## src/rtl/imm_pkg.sv

```systemverilog
// Shared definitions for the RISC-V immediate encoder: format selector,
// field-width constants and the signed-fit helper.
package imm_pkg;

  typedef enum logic [2:0] {
    IMM_I   = 3'd0,
    IMM_S   = 3'd1,
    IMM_SB  = 3'd2,
    IMM_U   = 3'd3,
    IMM_UJ  = 3'd4,
    IMM_RAW = 3'd5
  } imm_fmt_t;

  localparam int IMM_W   = 64;
  localparam int INSTR_W = 32;

  // Highest immediate bit that still carries information for each format;
  // everything from this bit up must be a pure sign extension.
  localparam int I_MSB   = 11;
  localparam int S_MSB   = 11;
  localparam int SB_MSB  = 12;
  localparam int U_MSB   = 31;
  localparam int UJ_MSB  = 20;
  localparam int RAW_MSB = 31;

  localparam int U_ALIGN_W = 12;

  // 1 iff imm[63:msb] are all equal (imm fits in msb+1 signed bits).
  function automatic logic fits_signed(input logic [IMM_W-1:0] imm, input int msb);
    logic [IMM_W-1:0] top;
    top = $signed(imm) >>> msb;
    return (top == '0) || (top == '1);
  endfunction

endpackage

```

## src/rtl/imm_pack.sv

```systemverilog
// Combinational packer: scatters a signed immediate into the instruction
// fields of the selected format and reports whether it is representable.
module imm_pack
  import imm_pkg::*;
(
  input  logic [2:0]         sel,
  input  logic [IMM_W-1:0]   imm,
  input  logic [INSTR_W-1:0] base,
  output logic [INSTR_W-1:0] instr,
  output logic               legal
);

  always_comb begin
    instr = base;
    legal = 1'b0;
    case (sel)
      IMM_I: begin
        instr[31:20] = imm[11:0];
        legal        = fits_signed(imm, I_MSB);
      end
      IMM_S: begin
        instr[31:25] = imm[11:5];
        instr[11:7]  = imm[4:0];
        legal        = fits_signed(imm, S_MSB);
      end
      IMM_SB: begin
        instr[31]    = imm[12];
        instr[7]     = imm[11];
        instr[30:25] = imm[10:5];
        instr[11:8]  = imm[4:1];
        legal        = fits_signed(imm, SB_MSB) && !imm[0];
      end
      IMM_U: begin
        instr[31:12] = imm[31:12];
        legal        = fits_signed(imm, U_MSB) && (imm[U_ALIGN_W-1:0] == '0);
      end
      IMM_UJ: begin
        instr[31]    = imm[20];
        instr[19:12] = imm[19:12];
        instr[20]    = imm[11];
        instr[30:21] = imm[10:1];
        legal        = fits_signed(imm, UJ_MSB) && !imm[0];
      end
      // Selectors 5..7 replace the whole word; the template is ignored.
      default: begin
        instr = imm[31:0];
        legal = fits_signed(imm, RAW_MSB);
      end
    endcase
  end

endmodule

```

## src/rtl/imm_encoder.sv

```systemverilog
// Two-stage immediate encoder: stage 1 captures the request, stage 2 holds
// the packed word and error flag; illegal requests bump a saturating counter.
module imm_encoder
  import imm_pkg::*;
#(
  parameter bit DROP_ILLEGAL = 1'b0,
  parameter int ERR_CNT_W    = 8
) (
  input  logic                 clk,
  input  logic                 reset_n,
  input  logic                 in_valid,
  output logic                 in_ready,
  input  logic [2:0]           in_sel,
  input  logic [IMM_W-1:0]     in_imm,
  input  logic [INSTR_W-1:0]   in_base,
  output logic                 out_valid,
  input  logic                 out_ready,
  output logic [INSTR_W-1:0]   out_instr,
  output logic                 out_err,
  output logic [ERR_CNT_W-1:0] err_count
);

  // Handshake: a request transfers when in_valid && in_ready, a result when
  // out_valid && out_ready. Both stages shift together whenever the output
  // register is empty or being drained, so in_ready depends only on the
  // output side and a held result never changes.
  logic                 w_adv;
  logic                 r_s1_valid;
  logic [2:0]           r_s1_sel;
  logic [IMM_W-1:0]     r_s1_imm;
  logic [INSTR_W-1:0]   r_s1_base;
  logic [INSTR_W-1:0]   w_pack_instr;
  logic                 w_pack_legal;
  logic                 w_s1_illegal;
  logic                 r_out_valid;
  logic [INSTR_W-1:0]   r_out_instr;
  logic                 r_out_err;
  logic [ERR_CNT_W-1:0] r_err_count;

  assign w_adv    = !r_out_valid || out_ready;
  assign in_ready = w_adv;

  always_ff @(posedge clk or negedge reset_n) begin
    if (!reset_n) begin
      r_s1_valid <= 1'b0;
      r_s1_sel   <= '0;
      r_s1_imm   <= '0;
      r_s1_base  <= '0;
    end else if (w_adv) begin
      r_s1_valid <= in_valid;
      if (in_valid) begin
        r_s1_sel  <= in_sel;
        r_s1_imm  <= in_imm;
        r_s1_base <= in_base;
      end
    end
  end

  // Legality is evaluated from the registered request alongside the packing,
  // so a single packer serves both the range check and the encoding.
  imm_pack u_pack (
    .sel   (r_s1_sel),
    .imm   (r_s1_imm),
    .base  (r_s1_base),
    .instr (w_pack_instr),
    .legal (w_pack_legal)
  );

  assign w_s1_illegal = r_s1_valid && !w_pack_legal;

  always_ff @(posedge clk or negedge reset_n) begin
    if (!reset_n) begin
      r_out_valid <= 1'b0;
      r_out_instr <= '0;
      r_out_err   <= 1'b0;
    end else if (w_adv) begin
      r_out_valid <= r_s1_valid && (w_pack_legal || !DROP_ILLEGAL);
      r_out_err   <= w_s1_illegal && !DROP_ILLEGAL;
      if (r_s1_valid) begin
        r_out_instr <= w_pack_instr;
      end
    end
  end

  always_ff @(posedge clk or negedge reset_n) begin
    if (!reset_n) begin
      r_err_count <= '0;
    end else if (w_adv && w_s1_illegal && (r_err_count != {ERR_CNT_W{1'b1}})) begin
      r_err_count <= r_err_count + ERR_CNT_W'(1);
    end
  end

  assign out_valid = r_out_valid;
  assign out_instr = r_out_instr;
  assign out_err   = r_out_err;
  assign err_count = r_err_count;

endmodule
```

## config.mk

```make
export PLATFORM = ihp-sg13g2
export DESIGN_NAME = imm_encoder
export DESIGN_NICKNAME = d
export VERILOG_FILES = /design/src/rtl/imm_pkg.sv /design/src/rtl/imm_pack.sv /design/src/rtl/imm_encoder.sv
export SDC_FILE = /design/constraint.sdc
export NUM_CORES = 1
export LEC_CHECK = 0
export BUFFER_PORTS_ARGS = -buffer_cell sg13g2_buf_1
export CAP_MARGIN = 25
export CELL_PAD_IN_SITES_DETAIL_PLACEMENT = 0
export CELL_PAD_IN_SITES_GLOBAL_PLACEMENT = 1
export CORE_ASPECT_RATIO = 1.2
export CORE_UTILIZATION = 48
export DETAILED_ROUTE_END_ITERATION = 8
export PLACE_DENSITY = 0.93
export SETUP_SLACK_MARGIN = 0.4
export SLEW_MARGIN = 5
export SYNTH_ARGS = -nofsm -noshare
export SYNTH_HDL_FRONTEND = slang
export SYNTH_SLANG_ARGS = --single-unit
```

## constraint.sdc

```tcl
create_clock -name clk -period 3 [get_ports clk]
set_input_delay 0.3 -clock clk [delete_from_list [all_inputs] [get_ports clk]]
set_output_delay 0.3 -clock clk [all_outputs]
set_load 0.02 [all_outputs]
```

==> run summary <==
first-pass GRT wire length -> 35200 um
CP Data Required Time -> 3260 ps
max-fanout violation count -> 1
Die W -> 175 um
Cell Chain, Critical Path -> buf_1 > buf_1 > nor2b_2 > a22oi_1 > o21ai_1 > a22oi_1 > nand4_1 > mux2_1
status -> finished with violations
maximum vdd drop -> 4.22 mV
slew margin rel. -> 75.6%
CTS Hold Bufs -> 0
Worst R2R End -> err_count[6]$_DFFE_PN0P_
CP top delay family -> compound AO/OA/AOI/OAI gates
number of nets in the layout -> 838
Cell Area, Synth -> 11200 um2
FF+latch count, synth -> 135
violated checks -> max-fanout violations
largest net degree at the start of global routing -> 17
slowest stage delay, CP -> 330 ps
Tot Pwr -> 6.32 mW
Die ar. -> 35400 um2
HPWL Detailed -> 17900 um
wire length per cell -> 30.7 um
Syn Inst Count -> 522
pwr dens -> 454 nW/um2
layout cell share with drive strength beyond 1 -> 8.24%
post-CTS resize count -> 0
Root Driver -> buf_8
crit path max fanout -> 8
boundary pin count -> 146
Layout area overhead -> 23.6%
CTS Buf Count -> 49
most frequent cells in the layout -> buf_1, dfrbpq_1, mux2_1
1st-pass router iterations -> 4
Clock Tree Buf Depth -> 3
Worst path slowest cell -> a22oi_1
Buf/Inv on CP -> 2
Remaining DRCs -> 0
Tcrit/Tclk final -> 56.0%
final hold violation count -> 0
Max Clk Rate -> 595 MHz
total nets after synthesis -> 625
CP Data Arrival Time -> 1940 ps
gr ovfl total -> 0
Clock Latency Late Sink -> 380 ps
Worst R2R Setup Slack -> 1320 ps
effective utilization at floorplan -> 49.7%
drt initial violations -> 235
Well Taps -> 0
Hold WC Path Type -> input pin to flop
hold depth -> 2
Synthesis Warnings -> 1
sequential area share after synthesis -> 58.8%
Slew Limit Fails -> 0
vias -> 4729
antenna violations before repair -> 0
Worst-Margin Slew -> 613 ps
Final min period -> 1680 ps
CP startpoint kind -> flop
Synth Flop Type -> dfrbpq_1
r2r worst-path depth -> 8
H-tree depth -> 5
Clock Pin Slew Worst Setup and Hold Paths -> 20 ps
number of global-route vias before repair -> 4999
total placed cells including tap cells -> 684
commonest non-fill, non-tap cell in the layout -> buf_1
Non-Filler Instances -> 740
Cell variety after synth -> 31
Final setup viols -> 0
Hold Startpoint -> in_imm[47]
post-route ant nets -> 0
# rows -> 43
setup TNS -> 0 ps
Die H -> 203 um
leakage -> 647 nW
Avg Vias per Cell -> 6.39
Total GRT Usage -> 8.77%
max cap viols -> 0
post-CTS setup buffer count -> 0
Detailed Route WL -> 22700 um
number of diodes -> 0
Core Area -> 22600 um2
Critical R2R Launch -> r_s1_sel[1]$_DFFE_PN0P_
Worst Hold End -> r_s1_imm[47]$_DFFE_PN0P_
Worst Path Class, Setup -> flop to flop
Num Clock Sinks -> 135
CTS tree -> built
RSZ-0062 raised after global routing -> no
Worst Setup End Kind -> flop
GP Congestion -> 0.537
clk_skew -> 36.8 ps
Mapped Avg Cell Area -> 21.5 um2
Buffers on Ports -> 138
-- state kept, by name, summed over array words and instances (netlist names) --
register	flops
r_s1_sel	3
out_err	1
r_s1_valid	1
err_count	8
r_s1_imm	64
out_instr	32
out_valid	1
r_s1_base	25
-- area by class of cell --
cell class / instances / area [um2]
timing repair buffer: 195 / 1420
sequential: 135 / 6610
multi-input combinational: 338 / 4240
clock buffer: 49 / 1500
inverter: 16 / 88.9
fill: 1123 / 8720
clock inverter: 7 / 38.1
-- cells in the mapped netlist (13+ instances only) --
| master | number | area [um2] |
|---|---|---|
| nand4_1 | 19 | 207 |
| a22oi_1 | 15 | 163 |
| buf_2 | 17 | 154 |
| nor2b_1 | 15 | 136 |
| o21ai_1 | 47 | 426 |
| mux2_1 | 106 | 1920 |
| dfrbpq_1 | 135 | 6610 |
| nor2_1 | 16 | 116 |
| nand2_1 | 37 | 269 |
| inv_1 | 15 | 81.6 |
| a21oi_1 | 20 | 181 |
| buf_1 | 13 | 94.3 |
-- cells by family after synthesis --
group	share of synthesized area, %
compound gates	7.88
buf+inv	3.47
simple gates	11.9
xor+xnor	0.645
flops	58.8
mux	17.3
-- per-layer routing --
layer   vias up  global-route usage, %  wire, um
Metal5        -                      0         0
Metal4        0                  0.342       899
Metal3      124                   12.8      9510
Metal2     2171                   23.2     12300
Metal1     2434                      -         -
-- per-stage QoR --
stage | hold slack (ps) | instance area [um2] | worst slack (ps) | utilization, %
3_5_place_dp | 275 | 12400 | 1160 | 54.6
2_1_floorplan | 282 | 11200 | 1830 | -
5_1_grt | 26.9 | 13900 | 1160 | 61.4
6_report | 109 | 13900 | 1320 | 61.4
3_3_place_gp | 269 | 12400 | 1240 | 54.6
4_1_cts | 104 | 13900 | 1320 | 61.4
-- report_power, final --
group	total [mW]	switching (mW)	internal, mW
clock	2.24	0.649	1.59
combinational	0.891	0.491	0.400
sequential	3.19	0.220	2.97
-- how the worst max path moves through the flow --
stage                                   from                        end  slack (ps)  cells past startpoint
floorplan           r_s1_imm[37]$_DFFE_PN0P_   err_count[6]$_DFFE_PN0P_        1830                      7
global placement                   out_ready   r_s1_imm[18]$_DFFE_PN0P_        1240                      7
detailed placement                 out_ready  r_s1_base[19]$_DFFE_PN0P_        1160                      7
CTS                    out_valid$_DFFE_PN0P_  r_s1_base[22]$_DFFE_PN0P_        1320                      6
global route           out_valid$_DFFE_PN0P_  r_s1_base[19]$_DFFE_PN0P_        1160                      6
finish               r_s1_sel[1]$_DFFE_PN0P_   err_count[6]$_DFFE_PN0P_        1320                      8
(Power assumes the default switching activity.)
